$ cat src/rtl/in_port_unit_pkg.sv
// in_port_unit_pkg: sizing defaults and width helpers shared by the input port front end.
package in_port_unit_pkg;
   localparam int unsigned INPORT_WIDTH       = 32;
   localparam int unsigned INPORT_DEPTH       = 4;
   localparam int unsigned INPORT_SYNC_STAGES = 2;
   function automatic int unsigned ptr_w(input int unsigned depth);
      return (depth > 1) ? $clog2(depth) : 1;
   endfunction
   function automatic int unsigned cnt_w(input int unsigned depth);
      return $clog2(depth + 1);
   endfunction
endpackage

$ cat src/rtl/in_port_unit_sync_edge_detect.sv
// sync_edge_detect: synchronises an asynchronous strobe into clk and emits a one-cycle rise pulse,
// plus a load strobe on the edge where the last synchroniser stage rises.
module sync_edge_detect #(
   parameter int unsigned SYNC_STAGES = 2
) (
   input  logic clk,
   input  logic reset,
   input  logic i_strobe,
   output logic o_load,
   output logic o_pulse
);
   logic [SYNC_STAGES-1:0] r_sync;
   logic                   r_edge;
   always_ff @(posedge clk or negedge reset) begin
      if (!reset) begin
         r_sync <= '0;
         r_edge <= 1'b0;
      end else begin
         r_sync <= {r_sync[SYNC_STAGES-2:0], i_strobe};
         r_edge <= r_sync[SYNC_STAGES-1];
      end
   end
   // data is latched alongside the last stage rising, so it is ready when the pulse pushes it
   assign o_load  = r_sync[SYNC_STAGES-2] & ~r_sync[SYNC_STAGES-1];
   assign o_pulse = r_sync[SYNC_STAGES-1] & ~r_edge;
endmodule

$ cat src/rtl/in_port_unit.sv
// in_port_unit: strobe-captured external words queued in a show-ahead FIFO for the InPortData bus.
// Define INPORT_IRQ_EN to add a registered irq output that is high while the FIFO holds data.
module in_port_unit
   import in_port_unit_pkg::*;
#(
   parameter int unsigned WIDTH       = INPORT_WIDTH,
   parameter int unsigned DEPTH       = INPORT_DEPTH,
   parameter int unsigned SYNC_STAGES = INPORT_SYNC_STAGES
) (
   input  logic             clk,
   input  logic             reset,
   input  logic [WIDTH-1:0] ext_data,
   input  logic             ext_strobe,
   output logic             ext_ready,
   input  logic             in_rd,
   output logic [WIDTH-1:0] InPortData,
   output logic             in_empty,
   output logic             overflow,
   input  logic             clr_overflow
`ifdef INPORT_IRQ_EN
   ,
   output logic             irq
`endif
);
   localparam int unsigned PW = ptr_w(DEPTH);
   localparam int unsigned CW = cnt_w(DEPTH);
   logic [WIDTH-1:0] r_mem [DEPTH];
   logic [WIDTH-1:0] r_data;
   logic [PW-1:0]    r_wr_ptr;
   logic [PW-1:0]    r_rd_ptr;
   logic [CW-1:0]    r_count;
   logic             r_overflow;
   logic             w_load;
   logic             w_pulse;
   logic             w_full;
   logic             w_pop;
   logic             w_push;
   logic             w_drop;

   sync_edge_detect #(.SYNC_STAGES(SYNC_STAGES)) u_sync (
      .clk     (clk),
      .reset   (reset),
      .i_strobe(ext_strobe),
      .o_load  (w_load),
      .o_pulse (w_pulse)
   );

   assign w_full     = r_count == CW'(DEPTH);
   assign in_empty   = r_count == '0;
   assign ext_ready  = ~w_full;
   assign w_pop      = in_rd & ~in_empty;
   // a pop frees the slot in the same cycle, so a full FIFO still accepts the capture
   assign w_push     = w_pulse & (~w_full | w_pop);
   assign w_drop     = w_pulse & w_full & ~w_pop;
   assign InPortData = in_empty ? '0 : r_mem[r_rd_ptr];
   assign overflow   = r_overflow;

   always_ff @(posedge clk or negedge reset) begin
      if (!reset) begin
         r_data     <= '0;
         r_wr_ptr   <= '0;
         r_rd_ptr   <= '0;
         r_count    <= '0;
         r_overflow <= 1'b0;
      end else begin
         if (w_load) r_data <= ext_data;
         if (w_push) r_wr_ptr <= r_wr_ptr + PW'(1);
         if (w_pop) r_rd_ptr <= r_rd_ptr + PW'(1);
         r_count    <= r_count + CW'(w_push) - CW'(w_pop);
         r_overflow <= w_drop ? 1'b1 : clr_overflow ? 1'b0 : r_overflow;
      end
   end

   always_ff @(posedge clk) begin
      if (w_push) r_mem[r_wr_ptr] <= r_data;
   end

`ifdef INPORT_IRQ_EN
   logic r_irq;
   always_ff @(posedge clk or negedge reset) begin
      if (!reset) r_irq <= 1'b0;
      else r_irq <= ~in_empty;
   end
   assign irq = r_irq;
`endif
endmodule
$ cat config.mk
export PLATFORM = asap7
export DESIGN_NAME = in_port_unit
export DESIGN_NICKNAME = d
export VERILOG_FILES = /design/src/rtl/in_port_unit_pkg.sv /design/src/rtl/in_port_unit_sync_edge_detect.sv /design/src/rtl/in_port_unit.sv
export SDC_FILE = /design/constraint.sdc
export NUM_CORES = 1
export LEC_CHECK = 0
export BUFFER_PORTS_ARGS = -buffer_cell BUFx2_ASAP7_75t_R
export CAP_MARGIN = 20
export CORE_ASPECT_RATIO = 1.75
export CORE_MARGIN = 1
export CORE_UTILIZATION = 35
export CORNER = BC
export DETAILED_ROUTE_END_ITERATION = 8
export PLACE_DENSITY = 0.62
export SLEW_MARGIN = 10
export SYNTH_ARGS = -nofsm -noshare
export SYNTH_HDL_FRONTEND = slang
export SYNTH_SLANG_ARGS = --single-unit
$ cat constraint.sdc
# times in ps, capacitances in fF
create_clock -name clk -period 265 [get_ports clk]
set_clock_uncertainty 20 [all_clocks]
set_input_delay 53 -clock clk [delete_from_list [all_inputs] [get_ports clk]]
set_output_delay 53 -clock clk [all_outputs]
set_load 1 [all_outputs]
==> reports/summary.md, run 1 <==
The count of port buffers added during placement came out at 71. For this run, the slowest stage of the critical path takes 45 ps. The run gives 1097 as the number of cells in the design after placement. After synthesis, the cell types taking the most area are DFFHQNx1 31%, DFFASRHQNx1 14%, AOI21x1 13%. The checks that failed: negative setup slack. The run gives 0 as the max-capacitance violation count. In this run the core area contains 90 standard-cell rows. Clock-pin slew was measured on the worst setup and hold paths at 12 ps. TritonCTS built the clock tree.

For the Yosys warning count, the log shows 1. For the largest vdd supply drop, the log shows 8590 µV. For the initial DRC count, the log shows 173.

CTS built an H-tree with a depth of 4. The register bit total from synthesis was 171. Among cell families on the critical path, the largest total delay comes from buffers and inverters.

The cell area after technology mapping is 119 µm², and the final period demand of the worst path is 289 ps. Leading register cell type out of synthesis: DFFHQNx1. The floorplan step defined a die boundary enclosing 421 µm².

The number of remaining DRC errors was 0; the die extent in x was 16.0 µm. Excluding fillers, the count of instances in the completed layout stands at 1216. In this run the static leakage power is 82.0 nW. Hold is met by 7.84 ps. Ranked by instance count, the synthesized netlist is headed by 129 x AND4x1, 129 x AOI21x1, 128 x DFFHQNx1. For the number of pins with negative max-slew slack in the final report, the log shows 0.

The worst setup path is launched from a register. At the pin with the least slew margin, the transition time is 144 ps. The post-layout worst setup margin came out at -24.5 ps. DFFHQNx1 takes more of the synthesized area than any other cell. The HPWL after detailed placement is 1.67 mm. Setup violations remaining at the end of the flow were counted as 32. The fmax came out at 3.45 GHz. The slowest stage of the critical path is the DFFASRHQNx1 cell. The sum of routed wire length over all layers was 2.59 mm; the number of failing hold endpoints at the final stage was 0. Walking the worst path, the cells encountered are BUFx6f, BUFx12f, NAND2x1, OA211x2, OA21x2, BUFx2.

The area share of the largest cell type after synthesis was 0.313. The clock passes through at most 2 buffers. Overall global routing resource usage: 0.0769. The maximum fanout count along the critical path was 22. The run finished, with violations left.

The sequential-to-total area share from yosys stat is 0.450. Worst setup slack after placement: 25.4 ps. The buffers plus inverters on the worst setup path was 3.

The tools report the data arrival time of the critical path as 216 ps. STA classifies the critical path endpoint as an output port. The residual antenna-violating net count after detailed routing is 0, and the routed wire length per instance is 2.13 µm. The fraction of registers with async set or reset after synthesis is 0.251.

The M4 wirelength from detailed routing was 148 µm. In the final design database the tool counted 1061 nets. The growth of design area from synthesis to finish is 21.1%. The first-pass GRT wire length was 4.07 mm. The run gives 954 µm as the total routed wire length on the M2 layer.

The clock net in this run drives a total of 171 sinks. Entering global routing, the biggest net connects 68 pins. In this run, CTS created clock tree buffers numbering 17.

The logs give 7991 for the number of global-route vias before repair and -656 ps for the setup TNS. The share of post-route cells with drive strength above 1 came out at 0.340. The setup path with the least slack is of type reg -> out. The logs give 0.428 for the final core utilization and 0.354 for the starting utilization of the core area.

The run gives 0.551 as the relative slew slack. For the count of cell types in the netlist, the log shows 26. Summed over all nets, wire length on M3 after detailed routing comes to 1.43 mm. The total congestion overflow after global routing was 0.

Overall die height: 26.4 µm. The tools report the final antenna diode count as 0. The congestion estimate from routability-driven global placement came to 0.529.

Synthesis produced 850 cells. The logs give 4 for the number of iterations in the first detailed-routing pass and 8335 for the number of vias after detailed routing. The final cycle utilization of the critical path works out to 1.09.

The tree is rooted in a BUFx8. Critical path required time: 192 ps. Clock latency on the worst-skew pair, taken at its later pin, is 61 ps. The routed via count divided by cell count was 6.85. Power spread over the standard cell area amounts to 39100 nW/µm². The run gives 72 as the number of primary I/O pins. Setup repair after global routing could not meet its margin everywhere.

The core region is 337 µm². The synthesized area per cell was 0.140 µm². The path class of the tightest hold or removal check is in -> reg.
-- layout by cell type, fill, tap and decap left out, types with 2 or more instances in the layout --
master         n
OA211x2       65
TIEHIx1       43
INVx1         73
BUFx12f        6
BUFx12         5
DFFHQNx1     128
OR2x2          2
AO21x1        30
BUFx4f         2
XNOR2x2        5
INVx4          3
NOR2x1        29
INVx6          2
AOI21x1      129
NAND3x2        4
BUFx16f       16
NAND2x1       71
BUFx6f        15
BUFx2        129
AND4x1       129
AND3x1         2
AND2x2         3
BUFx3         46
OR3x1          3
OA21x2        36
INVx2          4
DFFASRHQNx1   43
-- through the flow --
step	area [µm²]	power, mW
2_1_floorplan	121	3.82
3_3_place_gp	128	4.25
4_1_cts	144	5.64
3_5_place_dp	128	4.27
5_1_grt	144	5.83
6_report	144	5.64
-- final timing paths --
| kind | startpoint | to | slack (ps) | cells past startpoint |
|---|---|---|---|---|
| setup / recovery | r_rd_ptr[0] | InPortData[19] | -24 | 6 |
| hold / removal | ext_data[21] | r_data[21] | 8 | 4 |
| setup reg to reg | r_count[2] | r_mem[3][24] | 23 | 7 |
| hold reg to reg | u_sync.r_sync[0] | u_sync.r_sync[1] | 15 | 1 |
| max in group asynchronous | reset | r_data[25] | 161 | 5 |
| min in group asynchronous | reset | r_data[12] | 8 | 4 |
-- state kept, by name (all words and copies together), names as in the netlist --
signal and count:
overflow 1, r_count 3, r_data 32, r_mem 128, r_rd_ptr 2, r_wr_ptr 2, u_sync.r_edge 1, u_sync.r_sync 2
-- cell type report --
cell class	count	area (µm²)
Clock buffer	24	6.98
Clock inverter	8	1.02
Fill cell	1715	193
Inverter	77	3.43
Multi-Input combinational cell	514	54.6
Sequential cell	171	53.6
Tap cell	180	5.25
Tie cell	43	1.88
Timing Repair Buffer	199	17.6
-- routing by layer --
layer / vias up / global-route usage / part of all wire
M1: 3292 / - / -
M2: 4677 / 0.158 / 0.37
M3: 308 / 0.173 / 0.55
M4: 58 / 0.0190 / 0.057
M5: 0 / 0.0202 / 0.023
M6: 0 / 0 / 0
M7: - / 0 / 0
-- cells by family (layout without fill, tap and decap cells) --
family                   Yosys count  after routing  share of synthesized area
adder cells (fa/ha/maj)            1              1                    0.00171
flip-flops                       171            171                      0.450
buffers and inverters            164            308                     0.0963
AND/OR/NAND/NOR                  246            246                      0.200
XOR/XNOR                           5              5                    0.00672
AO/OA/AOI/OAI                    262            262                      0.245
other                              1             43                   0.000367
-- worst register-to-register path, stage by stage (launching register included) --
cell,delay (ps)
DFFASRHQNx1,42
BUFx3,18
OR2x2,17
OA211x2,30
BUFx6f,24
BUFx3,40
AND4x1,28
AOI21x1,9
-- power by group --
group / total, mW / internal, mW / leakage [nW] / switching [mW]
sequential: 2.03 / 1.67 / 23.4 / 0.361
combinational: 2.38 / 1.24 / 51.0 / 1.14
clock: 1.22 / 0.778 / 7.65 / 0.446
-- timing repair --
action | 4_1_cts | 5_1_grt
cloned | 1 | 2
hold endpoints to repair | 55 | 1
resized for setup | 31 | 6
pin swaps | 2 | 2
setup buffers | 10 | 0
hold buffers | 73 | 1
setup endpoints to repair | 33 | 33
(Power assumes the default switching activity.)
==> run 2, diff against run 1 <==
--- a/config.mk
+++ b/config.mk
@@ -5,13 +5,13 @@
 export SDC_FILE = /design/constraint.sdc
 export NUM_CORES = 1
 export LEC_CHECK = 0
-export BUFFER_PORTS_ARGS = -buffer_cell BUFx2_ASAP7_75t_R
+export BUFFER_PORTS_ARGS = -buffer_cell BUFx3_ASAP7_75t_R
 export CAP_MARGIN = 20
 export CORE_ASPECT_RATIO = 1.75
-export CORE_MARGIN = 1
 export CORE_UTILIZATION = 35
 export CORNER = BC
 export DETAILED_ROUTE_END_ITERATION = 8
+export MAX_ROUTING_LAYER = M5
 export PLACE_DENSITY = 0.62
 export SLEW_MARGIN = 10
 export SYNTH_ARGS = -nofsm -noshare
==> run 2 against run 1 <==
- the run still ends with negative setup slack unresolved
- maximum frequency shrank 2.1%
- wire length rose by 3.7%
- first-iteration DRC count is 25% lower
- core utilization is 0.51 points higher
- hold slack worse by 6.5 ps
- largest cell class unchanged
==> reports/summary.md, run 2 (synthesis gave the netlist of run 1 again) <==
The run finished, with violations left. The checks that failed: negative setup slack. The worst setup path category is reg -> out. In the final layout, the registers with the most flip-flops are r_mem: 128 flops, r_data: 32 flops, r_count: 3 flops. The growth of design area from synthesis to finish was 22.5%.

Pin placement for this block handled 72 I/O pins. The logs give 3.38 GHz for the fmax and 0.545 for the final estimated routing congestion in global placement. With fillers left out, the area of the finished cells amounts to 146 µm².

Clock tree synthesis inserted a total of 17 buffers. After floorplanning, the core was sized to cover 337 µm². The largest single stage delay on the critical path is 45 ps. TritonCTS built the clock tree. Setup violations remaining at the end of the flow were counted as 32.

In the final routing, the length of wire on M2 measures 1.02 mm. The signal on the critical path passes through BUFx6f, BUFx24, NAND2x2, OA211x2, OA21x2, BUFx3. Launch point of the worst hold path: ext_data[0]. The number of non-filler instances in the completed layout was 1208.

The critical path required time was 192 ps. The endpoint identified for the worst register-to-register timing path is r_mem[0][20]. The run gives 7931 as the number of global-route vias before repair.

The count of port buffers added during placement is 71, and the later-pin clock latency in the skew report is 62 ps. The logs give 8340 for the number of vias after detailed routing and 1.31 ps for the minimum hold slack. The path with the worst hold slack has its endpoint at r_data[0]. The logs give 0 for the number of failing hold endpoints at the final stage and 53.6 µm² for the area occupied by registers. For this run, design rule violations remaining after detail routing come to 0. The final antenna diode count is 0, and the pin slew with the least headroom to its limit is 134 ps. The overall global routing resource usage was 0.104; the largest vdd supply drop was 10700 µV.

The tree is rooted in a BUFx8. The run gives 1698 as the number of filler cells placed in the layout. STA classifies the critical path endpoint as an output port.

The wire-length estimate of the detail-placed layout is 1.64 mm. The worst hold path was traced through 3 stages. The buffers plus inverters on the worst setup path came out at 3.

Counting flops per register, the top entry is r_mem. The relative slew slack is 0.583, and the M4 wirelength from detailed routing is 151 µm. The worst setup path is launched from a register.

The max-capacitance violation count was 0; the total placed instance area was 129 µm². For the post-layout worst setup margin, the log shows -30.7 ps. The clock transition at the registers of the reported paths came out at 10 ps. Of all nets on the critical path, the largest fanout is 32.

Leaving out fill and tap cells, the most frequent cells in the layout are 129 x AND4x1, 129 x AOI21x1, 128 x DFFHQNx1, 88 x BUFx3, 76 x BUFx2. In the detailed route, the total length drawn on M3 is 1.46 mm. The final core utilization was 0.433. The highest signal layer in the routed design is M5. The detail route stage leaves a number of antenna-violating nets equal to 0. The clock sink total came out at 171. In this run the power density over the cells is 39800 nW/µm². Setup repair after global routing could not meet its margin everywhere. The share of post-route cells with drive strength above 1 works out to 0.347. The number of cells in the design after placement is 1090, and the total leakage power is 84.4 nW. For this run, the detailed router's first-pass iteration total came to 4. The die extent in x came out at 16.0 µm.

Data arrival time of the critical path: 223 ps. The floorplan step defined a die boundary enclosing 421 µm². The startpoint identified for the worst register-to-register timing path is r_count[0]. The startpoint of the worst setup timing path was r_rd_ptr[0].

After layout, the minimum clock period comes to 296 ps. The first global-routing pass estimated 4.22 mm of wire. In this run the deepest clock path goes through 2 buffers. In this run, the number of DRC markers left after iteration 0 of detailed routing was 130. On the critical path, the stage with the largest delay is an instance of DFFASRHQNx1. The number of pins with negative max-slew slack in the final report was 0. The tools report the pin count of the biggest net entering global routing as 67.

The tools report the starting utilization of the core area as 0.354. In this run the number of H-tree levels came out at 4. The type of the tightest min-delay check is in -> reg.

The number of standard-cell rows in the floorplan is 90, and the logic depth of the worst register-to-register path is 6. The register with the most flip-flops in the layout has 128 of them. The floorplan step set the die height to 26.4 µm.

Grouping stages by cell kind, the critical path spends the most delay in buffers and inverters. The tools report the reg2reg setup slack as 20 ps. The multi-input combinational cells in the finished layout cover a total of 55.5 µm². The total congestion overflow after global routing is 0, and the sum of routed wire length over all layers is 2.69 mm.

The final cycle utilization of the critical path was 1.12; the routed wire length per instance was 2.22 µm. The routed via count divided by cell count was 6.90; the layout net count was 1053.
## run 2: cell types whose count changed in the layout (fill, tap and decap cells not counted), moves of 2 or more
cell,before,now
BUFx24,1,3
BUFx2,129,76
BUFx10,0,2
NAND2x1,71,56
INVx4,3,0
NAND2x2,1,16
BUFx3,46,88
INVx1,73,75
INVx6,2,0
BUFx6f,15,18
## run 2: how the worst max path moves through the flow
stage / slack (ps) / depth (start not counted) / endpoint
6_report: -31 / 6 / InPortData[18]
4_1_cts: -26 / 7 / InPortData[2]
5_1_grt: -37 / 6 / InPortData[18]
3_3_place_gp: 22 / 7 / r_count[2]
2_1_floorplan: 24 / 8 / r_count[2]
3_5_place_dp: 21 / 7 / r_count[2]
## run 2: where the power goes
part / internal, mW / total (mW) / switching [mW]
clock network: 0.837 / 1.25 / 0.415
registers: 1.67 / 2.05 / 0.381
logic: 1.34 / 2.52 / 1.18
## run 2: final cells by class
cell class                      instances  area share
Tap cell                              180      0.0359
Inverter                               77      0.0234
Clock buffer                           29      0.0531
Timing Repair Buffer                  191       0.127
Sequential cell                       171       0.367
Multi-Input combinational cell        514       0.380
Clock inverter                          3     0.00130
Tie cell                               43      0.0129
## run 2: tightest hold or removal path: stages
cell and delay, ps:
BUFx2 11, BUFx3 11, OA21x2 15
## run 2: timing repair
item / CTS / global route
gates cloned: 6 / 2
hold buffers: 72 / 0
endpoints found under the hold margin: 75 / 0
pin swaps: 9 / 17
resized for setup: 30 / 9
setup buffers: 7 / 0
endpoints found under the setup margin: 33 / 32
## run 2: layer usage
metal  track usage  vias to the layer above
M2           0.172                     4669
M7               -                        -
M6               -                        0
M3           0.175                      350
M1               -                     3274
M4          0.0195                       47
M5          0.0190                        0
## run 2: stage by stage
stage,TNS [ps],total power [mW],worst slack (ps)
after floorplan,0,3.82,24.0
after global placement,0,4.35,22.4
after detailed placement,0,4.37,20.8
after CTS,-754,5.82,-26.3
after global routing,-1045,6.01,-37.0
final,-851,5.82,-30.7
==> run 3, diff against run 2 <==
--- a/config.mk
+++ b/config.mk
@@ -7,12 +7,15 @@
 export LEC_CHECK = 0
 export BUFFER_PORTS_ARGS = -buffer_cell BUFx3_ASAP7_75t_R
 export CAP_MARGIN = 20
+export CELL_PAD_IN_SITES_DETAIL_PLACEMENT = 0
+export CELL_PAD_IN_SITES_GLOBAL_PLACEMENT = 1
 export CORE_ASPECT_RATIO = 1.75
 export CORE_UTILIZATION = 35
 export CORNER = BC
 export DETAILED_ROUTE_END_ITERATION = 8
 export MAX_ROUTING_LAYER = M5
-export PLACE_DENSITY = 0.62
+export PLACE_DENSITY = 0.72
+export REMOVE_ABC_BUFFERS = 1
 export SLEW_MARGIN = 10
 export SYNTH_ARGS = -nofsm -noshare
 export SYNTH_HDL_FRONTEND = slang
==> run 3 against run 2 <==
- the run still ends with negative setup slack unresolved
- wire length down 1.9%
- total power shrank 3.3%
- sequential share of layout area rose by 0.45 points
- die area unchanged
- clock-buffer cell count fell by 3
- setup slack better by 6.4 ps
- final cell count rose by 0.41%
- first-iteration DRC count rose by 52%
- flip-flop and latch count did not move
- largest cell class unchanged
- largest power group unchanged
==> reports/summary.md, run 3 (synthesis gave the netlist of run 1 again) <==
The fmax is 3.46 GHz. Measured along the x axis, the die boundary spans 16.0 µm. Overall global routing resource usage: 0.101.

The worst setup path is captured at an output port. The run finished, with violations left. The H-tree was split into 4 levels.

The type of the tightest min-delay check is in -> reg. For the starting utilization of the core area, the log shows 0.354. The setup path with the least slack is of type reg -> out. The largest registers in the layout are r_mem: 128 flops, r_data: 32 flops, r_count: 3 flops.

The post-layout worst setup margin was -24.3 ps; the number of filler cells placed in the layout was 1661. The tools report the clock sink total as 171. The final estimated routing congestion in global placement came out at 0.562.

Dividing the detail-routed via count by the number of cells gives 6.85. After global routing the overflow that remains totals 0. VDD sags by at most 10300 µV.

Setup repair after global routing could not meet its margin everywhere. The final cycle utilization of the critical path was 1.09. After detailed routing, the number of remaining DRC violations is 0. Dividing the detail-routed wire length by the instance count gives 2.17 µm. The clock reaches the later pin of the worst-skew pair after 67 ps. The share of post-route cells with drive strength above 1 works out to 0.338.

For this block, the initial DRC count from the detailed router was 197. Once detailed placement completed, the half-perimeter wirelength came to 1.66 mm. The tools report the number of failing hold endpoints at the final stage as 0. The number of flip-flops under the largest register name was 128. Nature of the critical path startpoint: a register. The tools report the area enclosed by the die boundary as 421 µm². TritonCTS built the clock tree.

Setup violations remaining at the end of the flow were counted as 32. The run gives 7672 as the number of global-route vias before repair. The pre-antenna-repair detailed-routing pass consisted of 3 iterations. The analysis attributes to cell leakage a power of 82.5 nW. The worst hold path depth is 4, and the growth of design area from synthesis to finish is 21.0%. The total power density per cell area is 39000 nW/µm². Clock-pin slew was measured on the worst setup and hold paths at 11 ps. The tree is rooted in a BUFx8. The maximum fanout count along the critical path was 11. In this run the critical register-to-register path is captured at r_mem[0][20]. The number of vias after detailed routing is 8311.

The final reports fail on negative setup slack. The number of pins with negative max-slew slack in the final report is 0, and the overall power of the completed layout is 5.63 mW. The launch point of the worst hold path was ext_data[19]. The final period demand of the worst path is 289 ps. The source of the worst register-to-register timing path was r_count[0]. Setup slack on the worst reg-to-reg path comes out at 23 ps. The relative slew slack is 0.621, and the sum of routed wire length over all layers is 2.64 mm.

The tools report the number of primary I/O pins as 72. After routing the design area is 144 µm². For this run, the post-layout net count is 1058.

The number of standard-cell rows in the floorplan came out at 90. The die is 26.4 µm tall. For the TritonCTS buffer count, the log shows 17. The run gives 129 µm² as the total placed instance area. The max-capacitance violation count is 0, and the data arrival time of the critical path is 216 ps. The first-pass GRT wire length is 4.10 mm. The repair_antennas step left the layout with diodes totalling 0. Counting cells, the worst reg-to-reg path comes to 8. Hold is met by 1.50 ps.

The hold-critical path endpoint is r_data[19]. The clock passes through at most 2 buffers. STA puts the critical path data required time at 192 ps. More flip-flops sit in one register than any other, and that register is r_mem.

For the pin with the worst max-slew slack, the measured transition is 121 ps. In the layout the commonest cells are 129 x AND4x1, 129 x AOI21x1, 128 x DFFHQNx1, 95 x BUFx3, 75 x BUFx2. Once detail routing completed, the nets flagged for antenna violations numbered 0. The pin count of the biggest net entering global routing is 68. Count of port buffers added during placement: 71. The total area inside the core boundary comes to 337 µm².
run 3: cell types whose count changed in the layout (fill, tap and decap cells not counted), moves of 2 or more:
| cell | before | now |
|---|---|---|
| BUFx24 | 3 | 1 |
| NAND2x2 | 16 | 2 |
| BUFx4f | 3 | 6 |
| NAND2x1 | 56 | 70 |
| BUFx8 | 1 | 3 |
| INVx4 | 0 | 3 |
| BUFx3 | 88 | 95 |
| BUFx12 | 5 | 1 |
| BUFx10 | 2 | 0 |
run 3: worst max path at each step:
stage | slack, ps | cells past startpoint | end | start
3_5_place_dp | 20 | 7 | r_count[2] | r_count[1]
2_1_floorplan | -319 | 3 | r_mem[2][0] | r_wr_ptr[1]
6_report | -24 | 6 | InPortData[0] | r_rd_ptr[0]
3_3_place_gp | 23 | 7 | r_count[2] | r_count[1]
5_1_grt | -31 | 6 | InPortData[0] | r_rd_ptr[0]
4_1_cts | -23 | 6 | InPortData[31] | r_rd_ptr[0]
run 3: per-stage QoR:
| step | utilization | TNS [ps] | setup slack (ps) | cells |
|---|---|---|---|---|
| global placement | 0.383 | 0 | 23.2 | 1093 |
| global route | 0.428 | -864 | -30.7 | 1213 |
| finish | 0.428 | -643 | -24.3 | 1213 |
| detailed placement | 0.383 | 0 | 20.2 | 1093 |
| CTS | 0.426 | -645 | -23.3 | 1207 |
| floorplan | - | -40342 | -319 | 805 |
run 3: area by class of cell:
type | instances | area (µm²) | share of cell area
Tie cell | 43 | 1.88 | 0.0130
Sequential cell | 171 | 53.6 | 0.372
Timing Repair Buffer | 195 | 18.0 | 0.125
Clock inverter | 6 | 0.554 | 0.00384
Multi-Input combinational cell | 515 | 54.8 | 0.379
Clock buffer | 26 | 6.87 | 0.0476
Tap cell | 180 | 5.25 | 0.0364
Inverter | 77 | 3.41 | 0.0236
run 3: power by group:
group          total [mW]  internal [mW]  leakage [nW]  switching, mW
Sequential           2.03           1.67          23.4          0.359
Combinational        2.43           1.27          51.9           1.16
Clock                1.18          0.746          7.18          0.432
Total                5.63           3.68          82.5           1.95
run 3: worst max-delay path, stage by stage, from the launching register on:
cell	delay (ps)
DFFASRHQNx1	45
BUFx6f	19
BUFx12f	19
NAND2x2	7
OA211x2	27
OA21x2	18
BUFx3	13
run 3: routing by layer:
metal,share of wire,vias up,wire length (µm),track usage
M7,0,-,0,-
M6,0,0,0,-
M5,0.022,0,58,0.0207
M4,0.055,57,146,0.0169
M3,0.54,313,1430,0.169
M2,0.38,4656,1000,0.168
M1,-,3285,-,-
run 3: repair_timing:
| item | 4_1_cts | 5_1_grt |
|---|---|---|
| resized for setup | 18 | 3 |
| hold buffers | 73 | 1 |
| pin swaps | 1 | 2 |
| hold endpoints to repair | 66 | 1 |
| setup buffers | 6 | 3 |
| gates cloned | 3 | 2 |
| endpoints found under the setup margin | 33 | 33 |
